$ cat config.mk
export PLATFORM = ihp-sg13g2
export DESIGN_NAME = tdc_hit_capture
export DESIGN_NICKNAME = d
export VERILOG_FILES = /design/src/rtl/tdc_hit_capture.sv
export SDC_FILE = /design/constraint.sdc
export NUM_CORES = 1
export LEC_CHECK = 0
export ABC_AREA = 1
export BUFFER_PORTS_ARGS = -buffer_cell sg13g2_buf_2
export CAP_MARGIN = 25
export CELL_PAD_IN_SITES_DETAIL_PLACEMENT = 0
export CELL_PAD_IN_SITES_GLOBAL_PLACEMENT = 1
export CORE_MARGIN = 25
export CORE_UTILIZATION = 40
export CTS_BUF_LIST = sg13g2_buf_4
export DETAILED_ROUTE_END_ITERATION = 8
export PLACE_DENSITY_LB_ADDON = 0.1
export SKIP_LAST_GASP = 1
export SYNTH_ARGS = -nofsm -noshare
export SYNTH_HDL_FRONTEND = slang
export SYNTH_SLANG_ARGS = --single-unit
$ cat constraint.sdc
create_clock -name i_clk -period 3.9 [get_ports i_clk]
set_input_delay 0.195 -clock i_clk [delete_from_list [all_inputs] [get_ports i_clk]]
set_output_delay 0.195 -clock i_clk [all_outputs]
set_load 0.02 [all_outputs]
$ cat src/rtl/tdc_hit_capture.sv
// tdc_hit_capture: time-to-digital hit capture.
// Coarse count is taken in clk cycles since the last ref. The fine code is the
// popcount of the delay-line thermometer snapshot, saturated at FRAC_MAX.
// Result pipeline: latch (RUN) -> half popcounts (ENC1) -> sum/saturate (ENC2)
// -> output register. start therefore rises 3 edges after the edge that
// samples hit_flag.
module tdc_hit_capture #(
    parameter int TAP_N    = 64,
    parameter int FRAC_MAX = 49,
    parameter int DEAD_CYC = 4
) (
    input  logic             i_clk,
    input  logic             i_rst,
    input  logic             i_en,
    input  logic             i_ref,
    input  logic             i_hit_flag,
    input  logic [TAP_N-1:0] i_therm,
    output logic [10:0]      o_int_data,
    output logic [10:0]      o_frac_data,
    output logic             o_start,
    output logic             o_timeout,
    output logic             o_lost
);

    localparam int HALF = TAP_N / 2;
    localparam int HW   = $clog2(HALF + 1);
    localparam int DW   = $clog2(DEAD_CYC + 1);
    localparam logic [10:0] CMAX = 11'd2047;

    typedef enum logic [2:0] {S_IDLE, S_RUN, S_ENC1, S_ENC2, S_DEAD} state_t;

    state_t              r_state, w_next;
    logic [10:0]         r_coarse;      // count for the current cycle; the ref cycle counts 0
    logic [10:0]         r_hit_coarse;
    logic [TAP_N-1:0]    r_therm;
    logic [HW-1:0]       r_cnt_lo, r_cnt_hi;
    logic [10:0]         r_res_int, r_res_frac;
    logic                r_pend;
    logic [DW-1:0]       r_dead;
    logic                w_take, w_timeout, w_lost, w_coarse_ld;
    logic [HW-1:0]       w_pc_lo, w_pc_hi;
    logic [HW:0]         w_sum;
    logic [10:0]         w_sat;

    function automatic logic [HW-1:0] f_pop(input logic [HALF-1:0] v);
        logic [HW-1:0] c;
        c = '0;
        for (int i = 0; i < HALF; i++) c = c + HW'(v[i]);
        return c;
    endfunction

    // Fine encoder: half popcounts (bubble tolerant) and saturated sum.
    always_comb begin
        w_pc_lo = f_pop(r_therm[HALF-1:0]);
        w_pc_hi = f_pop(r_therm[TAP_N-1:HALF]);
        w_sum   = {1'b0, r_cnt_lo} + {1'b0, r_cnt_hi};
        w_sat   = (int'(w_sum) > FRAC_MAX) ? 11'(FRAC_MAX) : 11'(w_sum);
    end

    // State register.
    always_ff @(posedge i_clk or posedge i_rst) begin
        if (i_rst) r_state <= S_IDLE;
        else       r_state <= w_next;
    end

    // Next-state and strobe decode; a hit outside RUN is always reported lost.
    always_comb begin
        w_next    = r_state;
        w_take    = 1'b0;
        w_timeout = 1'b0;
        w_lost    = 1'b0;
        unique case (r_state)
            S_IDLE: begin
                w_lost = i_hit_flag;
                if (i_en && i_ref) w_next = S_RUN;
            end
            S_RUN: begin
                if (!i_en) begin
                    w_next = S_IDLE;
                    w_lost = i_hit_flag;
                end else if (i_hit_flag) begin
                    w_next = S_ENC1;
                    w_take = 1'b1;
                end else if (!i_ref && r_coarse == CMAX) begin
                    w_next    = S_IDLE;
                    w_timeout = 1'b1;
                end
            end
            S_ENC1: begin
                w_lost = i_hit_flag;
                w_next = S_ENC2;
            end
            S_ENC2: begin
                w_lost = i_hit_flag;
                w_next = i_en ? S_DEAD : S_IDLE;
            end
            S_DEAD: begin
                w_lost = i_hit_flag;
                if (!i_en)                           w_next = S_IDLE;
                else if (r_dead == DW'(DEAD_CYC - 1)) w_next = S_RUN;
            end
            default: w_next = S_IDLE;
        endcase
    end

    // A ref is ignored only in IDLE with en low, or when it coincides with a hit in RUN.
    always_comb begin
        w_coarse_ld = 1'b0;
        if (i_ref) begin
            unique case (r_state)
                S_IDLE:  w_coarse_ld = i_en;
                S_RUN:   w_coarse_ld = !i_hit_flag;
                default: w_coarse_ld = 1'b1;
            endcase
        end
    end

    // Coarse counter: counts in every non-IDLE state, saturates at 2047.
    always_ff @(posedge i_clk or posedge i_rst) begin
        if (i_rst)                                          r_coarse <= '0;
        else if (w_coarse_ld)                               r_coarse <= 11'd1;
        else if (r_state != S_IDLE && r_coarse != CMAX)     r_coarse <= r_coarse + 11'd1;
    end

    // Dead-time counter, cleared whenever not in DEAD.
    always_ff @(posedge i_clk or posedge i_rst) begin
        if (i_rst)                  r_dead <= '0;
        else if (r_state != S_DEAD) r_dead <= '0;
        else                        r_dead <= r_dead + DW'(1);
    end

    // Result pipeline and output strobes; reset drops any in-flight result.
    always_ff @(posedge i_clk or posedge i_rst) begin
        if (i_rst) begin
            r_hit_coarse <= '0;
            r_therm      <= '0;
            r_cnt_lo     <= '0;
            r_cnt_hi     <= '0;
            r_res_int    <= '0;
            r_res_frac   <= '0;
            r_pend       <= 1'b0;
            o_int_data   <= '0;
            o_frac_data  <= '0;
            o_start      <= 1'b0;
            o_timeout    <= 1'b0;
            o_lost       <= 1'b0;
        end else begin
            if (w_take) begin
                r_hit_coarse <= r_coarse;
                r_therm      <= i_therm;
            end
            if (r_state == S_ENC1) begin
                r_cnt_lo <= w_pc_lo;
                r_cnt_hi <= w_pc_hi;
            end
            r_pend <= (r_state == S_ENC2);
            if (r_state == S_ENC2) begin
                r_res_int  <= r_hit_coarse;
                r_res_frac <= w_sat;
            end
            o_start <= r_pend;
            if (r_pend) begin
                o_int_data  <= r_res_int;
                o_frac_data <= r_res_frac;
            end
            o_timeout <= w_timeout;
            o_lost    <= w_lost;
        end
    end

endmodule

[After elaboration in Yosys (flattened, before gate mapping)]
Index checks and enable logic that the tools add are counted.
W data, S select, Z words.
Operators by class
  add/sub/neg operators: 65
  order comparisons: 1
  eq/ne operators: 11
  multiplexer cells: 23
  reductions and logical operators: 10
Operators with widths (number)
  $add A6 B1 Y6: 52
  $mux W3: 8
  $mux W11: 2
  $pmux W3 S5: 1
  $add A5 B1 Y6: 2
  $add A11 B1 Y11 const B: 1
  $eq A11 B11 Y1 const B: 1
  $ne A11 B11 Y1 const B: 1
  $add A4 B1 Y5: 2
  $eq A3 B2 Y1 const B: 3
  $mux W1: 9
  $add A3 B1 Y4: 2
  $add A6 B6 Y7: 1
  $gt A7 B6 Y1 const B: 1
  $mux W7: 1
  $add A2 B1 Y3: 2
  $ne A3 B3 Y1 const B: 2
  $add A1 B1 Y2: 2
  $ne A4 B4 Y1 const B: 1
  $pmux W1 S2: 2
  $reduce_or A4 Y1: 1
  $add A3 B1 Y3 const B: 1
  $eq A3 B1 Y1 const B: 1
  $eq A3 B3 Y1 const B: 1
  other kinds (7): 10
Storage, ports and cells
  register bits: 152
  bits of input ports: 69
  output and inout port bits: 25
  logic and storage cells: 125

[Logic depth before layout (Yosys ltp)]
Gate-level depths: netlist of run 1.
  depth in word-level cells: 31
  gate-level depth with buffers: 32
  depth with buffers taken out: 32

[Worst setup path before layout of run 1]
OpenSTA, ideal clock, no wires.
  path type: register to register
  from: register r_therm[49]
  to: register r_cnt_hi[4]
  library setup time: 0.117 ns
  arrival: 2.120 ns
  data required time: 3.783 ns
  slack: 1.663 ns
  cell stages (with the launch flop): 20
  path buffers: 0
  clock period less this slack: 2.237 ns
  cell sequence: dfrbpq_1 xnor2_1 xnor2_1 xnor2_1 xor2_1 nand2_1 a21oi_2 xnor2_1 xor2_1 nand3_1 and2_1 xnor2_1 xnor2_1 xnor2_1 nand2_2 nand2_2 nand2_2 nand2_1 nand3_1 nand2_1
Between the ends
  cells in the longest elaborated chain, start to end: 15
Ends and longest elaborated chain
  from (decl): line 35  | logic [TAP_N-1:0] r_therm;
  from (signal assigned): line 150  | r_therm <= i_therm;
  $add A6 B1 Y6 (15 in series): line 48  | for (int i = 0; i < HALF; i++) c = c + HW'(v[i]);
  to (signal assigned): line 154  | r_cnt_hi <= w_pc_hi;
  to (decl): line 36  | logic [HW-1:0] r_cnt_lo, r_cnt_hi;
No other way between the ends.
A chain may end at the register's enable or synchronous reset.

[Worst setup path after layout of run 1]
  from: register r_therm[51]
  to: register r_cnt_hi[4]
Between the ends
  cells in the longest elaborated chain, start to end: 13
Ends and longest elaborated chain (line)
  $add A6 B1 Y6 (13 in series): 48
No other way between the ends.

==> flow_summary.yaml, run 1 <==
outcome:
  status: "finished with violations"
  violations: "fanout limit"
die:
  die_area_um2: 57100
  fp-row-count: 49
  fp.dieW_um: 239
  taps: 0
  initial_core_util: 0.410
  coreArea_um2: 34900
  die_h_um: 239
  ios: 94
timing:
  period_needed_ps: 2460
  worst_pin_slew_ps: 268
  finalSetupViolCount: 0
  finClkSkew_ps: 12.7
  relSlewSlack: 0.893
  finalHoldViolCount: 0
  slew_violations: 0
  fin_setup_tns_ps: 0
  timing.final.crit_share: 0.631
  rsz0062_at_grt: "no"
  clock.fmax_ghz: 0.406
  drv_fanout: 1
setup_path:
  path_max_fanout: 3
  worstPathArrival_ps: 2740
  endpoint_kind: "flop"
  r2r-start: "r_therm[51]$_DFFE_PP0P_"
  critPathRequiredTime_ps: 4180
  start_kind: "flop"
  crit_type: "flop to flop"
  cp-startpoint: "r_therm[51]$_DFFE_PP0P_"
layout:
  diodes: 0
  drive_above_1_share: 0.156
  syn_to_final_growth_pct: 20.4
  final_common_cell: "nand2_1"
  fillers: 2089
  final_cell_mix: "nand2_1 (144), dfrbpq_1 (142), inv_1 (135)"
  fin_cells: 1195
  nets: 1252
clocking:
  cts.sinks: 142
  clk_pin_slew_ps: 40
  cts_resized: 0
  root_buffer: "buf_4"
  tritoncts: "done"
  numCtsBuffers: 49
  post-cts-setup-buffer-count: 0
  clock_path_buffers: 3
  clkLatencyLatePin_ps: 390
  htreeDepth: 5
synthesis:
  ys_seq_elements: 142
  netlist_instances: 946
  synth_area_um2: 14300
  yosysWarnings: 1
  synth_area_per_cell_um2: 15.1
  yosysUniqueCellTypes: 30
  ys_seq_area_frac: 0.487
global_route:
  overflow: 0
  grt_max_degree: 17
  grt_pass1_vias: 6844
  track_usage: 0.0575
  grt_pass1_wl_um: 39900
  antenna_found_initial: 0
route:
  dr.pass1.iters: 4
  via_per_inst: 5.25
  drt_iter0_drc: 198
  drc_errors: 0
  ant_nets: 0
  wirelength_um: 24200
  drt-wirelength-per-cell_um: 20.3
  dr_total_vias: 6275
placement:
  port_buffers: 88
  place.gp.congestion: 0.485
  dp.cells: 1064
  dp_hpwl_um: 18700
flow_run:
  drv_cap: 0
worst_hold_path:
  hold_path.class: "primary input to asynchronous set/reset pin"
==> synth_stat cells (all sizes together) <==
cell	instances	area, um^2
a21o	4	50.8
a21oi	95	905
a221oi	1	14.5
a22oi	4	43.4
and2	9	81.6
buf	26	189
dfrbpq	142	6960
inv	127	706
mux2	46	835
nand2	173	1360
nand2b	17	171
nand3	64	581
nand3b	2	25.4
nand4	2	21.8
nor2	98	715
nor2b	16	152
nor3	11	99.8
nor4	1	10.9
o21ai	34	308
or2	2	18.1
tielo	1	7.26
xnor2	52	755
xor2	19	276
==> worst max-delay path, cell delays in order, from the launching register on <==
cell and delay [ps]:
dfrbpq_1 210, xnor2_1 130, xnor2_1 130, xnor2_1 160, xor2_1 200, nand2_1 100, a21oi_2 90, xnor2_1 160
xor2_1 180, nand3_1 140, and2_1 110, xnor2_1 100, xnor2_1 130, xnor2_1 180, nand2_2 90, nand2_2 50
nand2_2 50, nand2_1 40, nand3_1 70, nand2_1 40
==> routing by layer <==
| metal | wire [um] | track usage | up-vias |
|---|---|---|---|
| Metal4 | 50 | 0 | 0 |
| Metal3 | 11100 | 0.0980 | 20 |
| Metal2 | 13000 | 0.136 | 2652 |
| Metal1 | - | - | 3603 |
| Metal5 | 0 | 0 | - |
==> repair_timing <==
item | CTS | global route
hold buffers | 66 | 2
endpoints found under the hold margin | 65 | 2
setup endpoints to repair | 0 | 0
==> cell families (layout without fill, tap and decap cells) <==
| family | after synthesis | count (layout) | share of synthesized area |
|---|---|---|---|
| multiplexers | 46 | 46 | 0.0584 |
| AO/OA/AOI/OAI | 138 | 138 | 0.0926 |
| XOR/XNOR | 71 | 71 | 0.0722 |
| flip-flops | 142 | 142 | 0.487 |
| AND/OR/NAND/NOR | 395 | 395 | 0.227 |
| buffers and inverters | 153 | 398 | 0.0626 |
| other | 1 | 5 | 0.000508 |
==> final timing paths <==
check | to | slack [ps] | cells past startpoint
min in group i_clk | r_dead[0]$_DFF_PP0_ | 270 | 1
min reg2reg | r_dead[0]$_DFF_PP0_ | 270 | 1
max | r_cnt_hi[4]$_DFFE_PP0P_ | 1440 | 19
min | r_cnt_lo[4]$_DFFE_PP0P_ | 200 | 2
max in group asynchronous | r_therm[48]$_DFFE_PP0P_ | 2730 | 6
max reg2reg | r_cnt_hi[4]$_DFFE_PP0P_ | 1440 | 19
==> registers in the layout, indices dropped and copies added (netlist names), 6 cells and up <==
register	cells
r_therm	64
o_int_data	11
r_coarse	11
r_hit_coarse	11
r_res_int	11
o_frac_data	6
r_cnt_hi	6
r_cnt_lo	6
r_res_frac	6
==> area by class of cell <==
cell class                 count  area (um^2)  area share
inverter                     127          706      0.0410
timing repair buffer         208         2290       0.133
clock inverter                14         76.2     0.00443
sequential                   142         6960       0.405
multi-input combinational    650         6420       0.374
tie                            5         36.3     0.00211
clock buffer                  49          711      0.0414
==> stage by stage <==
step	utilization	area [um^2]	setup slack [ps]	hold slack [ps]
floorplan	-	14300	1070	191
global placement	0.439	15300	1470	261
detailed placement	0.439	15300	1430	265
CTS	0.493	17200	1410	6.29
global route	0.493	17200	1090	202
finish	0.493	17200	1440	202
Power of run 1 is not shown: default switching activity piles up to over one toggle a cycle in this logic, so the estimate is an artifact.
==> run 2, diff against run 1 <==
Clock period 3.9 ns to 2.1 ns, I/O delays scaled along.
==> flow_summary.yaml, run 2 (synthesized netlist as in run 1, its figures left out) <==
layout:
  syn_to_final_growth_pct: 30.3
  nets: 1416
  design_area_um2: 18600
  final_cell_mix: "buf_1 (203), dfrbpq_1 (137), inv_1 (128)"
  largest_register_ffs: 64
  drive_above_1_share: 0.185
  diodes: 0
  top_register: "r_therm"
  final_common_cell: "buf_1"
timing:
  fin_ws_ps: -267
  rsz0062_at_grt: "yes"
  clock.fmax_ghz: 0.422
  finalHoldViolCount: 0
  worst_pin_slew_ps: 289
  finClkSkew_ps: 13.4
  slew_violations: 0
  timing.final.crit_share: 1.13
  finalSetupViolCount: 11
  period_needed_ps: 2370
  drv_fanout: 1
  hold_ws_ps: 223
  relSlewSlack: 0.885
route:
  drt_iter0_drc: 230
  dr.pass1.iters: 4
  dr_total_vias: 6868
  via_per_inst: 5.05
  drt-wirelength-per-cell_um: 19.3
  wirelength_um: 26200
  drc_errors: 0
  ant_nets: 0
flow_run:
  drv_cap: 0
global_route:
  grt_max_degree: 17
  track_usage: 0.0628
  overflow: 0
  grt_pass1_vias: 7484
  antenna_found_initial: 0
  grt_pass1_wl_um: 43600
setup_path:
  path_max_fanout: 4
  endpoint_kind: "flop"
  start_kind: "flop"
  critPathRequiredTime_ps: 2370
  worstPathArrival_ps: 2640
  crit_type: "flop to flop"
outcome:
  status: "finished with violations"
  violations: "fanout limit, setup timing"
placement:
  dp_hpwl_um: 19900
  port_buffers: 88
  placed_area_um2: 16300
  place.gp.congestion: 0.487
clocking:
  clkLatencyLatePin_ps: 390
  numCtsBuffers: 49
  clk_pin_slew_ps: 40
  cts.sinks: 142
  tritoncts: "done"
  htreeDepth: 5
  clock_path_buffers: 3
  root_buffer: "buf_4"
worst_hold_path:
  hold_path.class: "primary input to asynchronous set/reset pin"
die:
  die_area_um2: 57100
  coreArea_um2: 34900
  die_h_um: 239
  initial_core_util: 0.410
  taps: 0
  fp.dieW_um: 239
  ios: 94
  fp-row-count: 49
-- run 2: worst max-delay path, stage by stage, from the launching register on --
cell and delay, ps:
dfrbpq_2 210, inv_4 30, nand2_2 40, nand3_1 110, nand3_1 70, buf_4 110
nand2_2 50, nand2_1 40, nand3_1 130, nand3_1 90, nand3_1 130, buf_1 110
a21oi_2 100, nand2_2 80, nand3_1 60, inv_1 50, nor2_2 70, buf_1 70
buf_1 60, buf_1 60, nor2_1 30, a21oi_1 100, xnor2_1 120, buf_2 120
nand2_2 60, nand2_2 30, nor2b_2 100, nor2b_2 30
-- run 2: worst paths after layout --
kind	cells after the start	start	slack, ps	end
max	27	r_therm[1]$_DFFE_PP0P_	-270	r_cnt_lo[4]$_DFFE_PP0P_
min	3	i_rst	220	o_int_data[6]$_DFFE_PP0P_
max reg2reg	27	r_therm[1]$_DFFE_PP0P_	-270	r_cnt_lo[4]$_DFFE_PP0P_
min reg2reg	0	r_pend$_DFF_PP0_	250	o_start$_DFF_PP0_
max in group asynchronous	5	i_rst	1310	r_res_int[4]$_DFFE_PP0P_
min in group i_clk	0	r_pend$_DFF_PP0_	250	o_start$_DFF_PP0_
-- run 2: per-layer routing --
| metal | vias up | share of wire | wire length [um] | track usage |
|---|---|---|---|---|
| Metal5 | - | 0 | 0 | 0 |
| Metal4 | 0 | 0.013 | 351 | 0 |
| Metal3 | 37 | 0.45 | 11800 | 0.105 |
| Metal2 | 2888 | 0.54 | 14000 | 0.150 |
| Metal1 | 3943 | - | - | - |
-- run 2: repair_timing --
item | 4_1_cts | 5_1_grt
gates resized for setup | 22 | 33
pin swaps | 32 | 33
setup buffers | 18 | 14
hold buffers | 68 | 0
hold endpoints to repair | 68 | 0
setup endpoints to repair | 10 | 12
-- run 2: cell type report --
| cell class | count | area (um^2) |
|---|---|---|
| fill | 2019 | 16200 |
| sequential | 142 | 6970 |
| multi-input combinational | 650 | 6580 |
| timing repair buffer | 372 | 3520 |
| inverter | 127 | 719 |
| clock buffer | 49 | 711 |
| clock inverter | 14 | 76.2 |
| tie | 5 | 36.3 |
-- run 2: per-stage QoR --
step | setup WS [ps] | TNS, ps | util | std cells
3_5_place_dp | -252 | -2050 | 0.467 | 1196
2_1_floorplan | -133 | -477 | - | 950
6_report | -267 | -2160 | 0.534 | 1359
4_1_cts | -243 | -2010 | 0.528 | 1345
3_3_place_gp | -190 | -1460 | 0.467 | 1196
5_1_grt | -524 | -5400 | 0.534 | 1359
Power of run 2 is left out for the same reason.
==> run 3, diff against run 2 <==
Settings changed: BUFFER_PORTS_ARGS -buffer_cell sg13g2_buf_2 to unset, DONT_BUFFER_PORTS set to 1.
==> flow_summary.yaml, run 3 (synthesized netlist as in run 1, its figures left out) <==
worst_hold_path:
  hold_path.class: "primary input to flop"
clocking:
  clock_path_buffers: 3
  clkLatencyLatePin_ps: 400
  clk_pin_slew_ps: 50
  numCtsBuffers: 49
  root_buffer: "buf_4"
  tritoncts: "done"
  htreeDepth: 5
  cts.sinks: 142
layout:
  drive_above_1_share: 0.117
  final_cell_mix: "buf_1 (192), dfrbpq_1 (137), inv_1 (131)"
  largest_register_ffs: 64
  top_register: "r_therm"
  diodes: 0
  fin_cells: 1260
  nets: 1317
  syn_to_final_growth_pct: 23.8
  final_common_cell: "buf_1"
  final_core_util: 0.508
placement:
  place.gp.congestion: 0.485
  dp_hpwl_um: 20200
  port_buffers: 0
  dp.cells: 1101
global_route:
  grt_max_degree: 17
  overflow: 0
  antenna_found_initial: 0
  grt_pass1_wl_um: 42700
  track_usage: 0.0621
  grt_pass1_vias: 7108
route:
  dr.pass1.iters: 4
  drt-wirelength-per-cell_um: 20.9
  via_per_inst: 5.36
  drt_iter0_drc: 225
  drc_errors: 0
  ant_nets: 0
  wirelength_um: 26300
  dr_total_vias: 6750
die:
  ios: 94
  coreArea_um2: 34900
  die_area_um2: 57100
  die_h_um: 239
  fp.dieW_um: 239
  taps: 0
  initial_core_util: 0.410
  fp-row-count: 49
setup_path:
  worstPathArrival_ps: 2710
  start_kind: "flop"
  worst-r2r-setup-slack_ps: -330
  path_max_fanout: 4
  crit_type: "flop to flop"
  critPathRequiredTime_ps: 2380
  endpoint_kind: "flop"
timing:
  fin_setup_tns_ps: -2450
  worst_pin_slew_ps: 273
  clock.fmax_ghz: 0.412
  finalHoldViolCount: 0
  period_needed_ps: 2430
  fin_ws_ps: -330
  relSlewSlack: 0.891
  rsz0062_at_grt: "yes"
  timing.final.crit_share: 1.16
  drv_fanout: 1
  finClkSkew_ps: 18.6
  slew_violations: 0
  finalSetupViolCount: 11
outcome:
  violations: "fanout limit, setup timing"
  status: "finished with violations"
flow_run:
  drv_cap: 0
run 3: cell count changes in the layout (fill, tap and decap cells not counted), sizes merged:
cell / before / now
dlygate4sd3: 68 / 70
buf: 353 / 252
run 3: timing repair:
action | in CTS | in global routing
endpoints found under the hold margin | 71 | 0
hold buffers | 70 | 0
pin swaps | 22 | 27
setup buffers | 22 | 7
setup endpoints to repair | 11 | 12
gates resized for setup | 19 | 19
run 3: worst paths after layout:
| check | start | to | depth (start not counted) |
|---|---|---|---|
| max | r_therm[1]$_DFFE_PP0P_ | r_cnt_lo[4]$_DFFE_PP0P_ | 26 |
| min | i_en | r_hit_coarse[9]$_DFFE_PP0P_ | 3 |
| max reg2reg | r_therm[1]$_DFFE_PP0P_ | r_cnt_lo[4]$_DFFE_PP0P_ | 26 |
| min reg2reg | r_dead[0]$_DFF_PP0_ | r_dead[0]$_DFF_PP0_ | 1 |
| max in group asynchronous | i_rst | r_therm[3]$_DFFE_PP0P_ | 5 |
| min in group asynchronous | i_rst | r_res_int[1]$_DFFE_PP0P_ | 2 |
run 3: per-stage QoR:
| step | worst slack (ps) | area (um^2) | hold slack [ps] |
|---|---|---|---|
| 2_1_floorplan | -133 | 14300 | 164 |
| 3_3_place_gp | -213 | 15400 | 166 |
| 3_5_place_dp | -329 | 15400 | 174 |
| 4_1_cts | -271 | 17600 | 95.3 |
| 5_1_grt | -554 | 17700 | 72.2 |
| 6_report | -330 | 17700 | 90.9 |
run 3: routing by layer:
metal / up-vias / wire length [um] / track usage
Metal5: - / 0 / 0
Metal1: 3741 / - / -
Metal3: 54 / 11600 / 0.102
Metal4: 0 / 262 / 0
Metal2: 2955 / 14400 / 0.150
run 3: final cells by class:
class	count	area (um^2)
clock buffer	49	711
clock inverter	14	76.2
fill	2069	17200
inverter	127	713
multi-input combinational	650	6540
sequential	142	6970
tie	5	36.3
timing repair buffer	273	2650
run 3: worst max-delay path, cell delays in order, from the launching register on:
cell,delay [ps]
dfrbpq_2,210
inv_4,30
nand2_2,50
nand3_1,120
nand3_1,80
buf_4,110
nand2_2,60
nand2_2,30
nand3_1,100
buf_1,100
a21oi_2,90
inv_2,50
nand2_2,40
nand3_1,90
and2_1,110
xnor2_1,100
xnor2_1,150
xor2_1,210
xnor2_1,140
nand2_1,80
nand2_2,40
nand2_2,50
nand2_2,50
nand2_2,60
nand2_2,30
nor2b_2,110
nor2b_2,30
Power of run 3 is left out for the same reason.
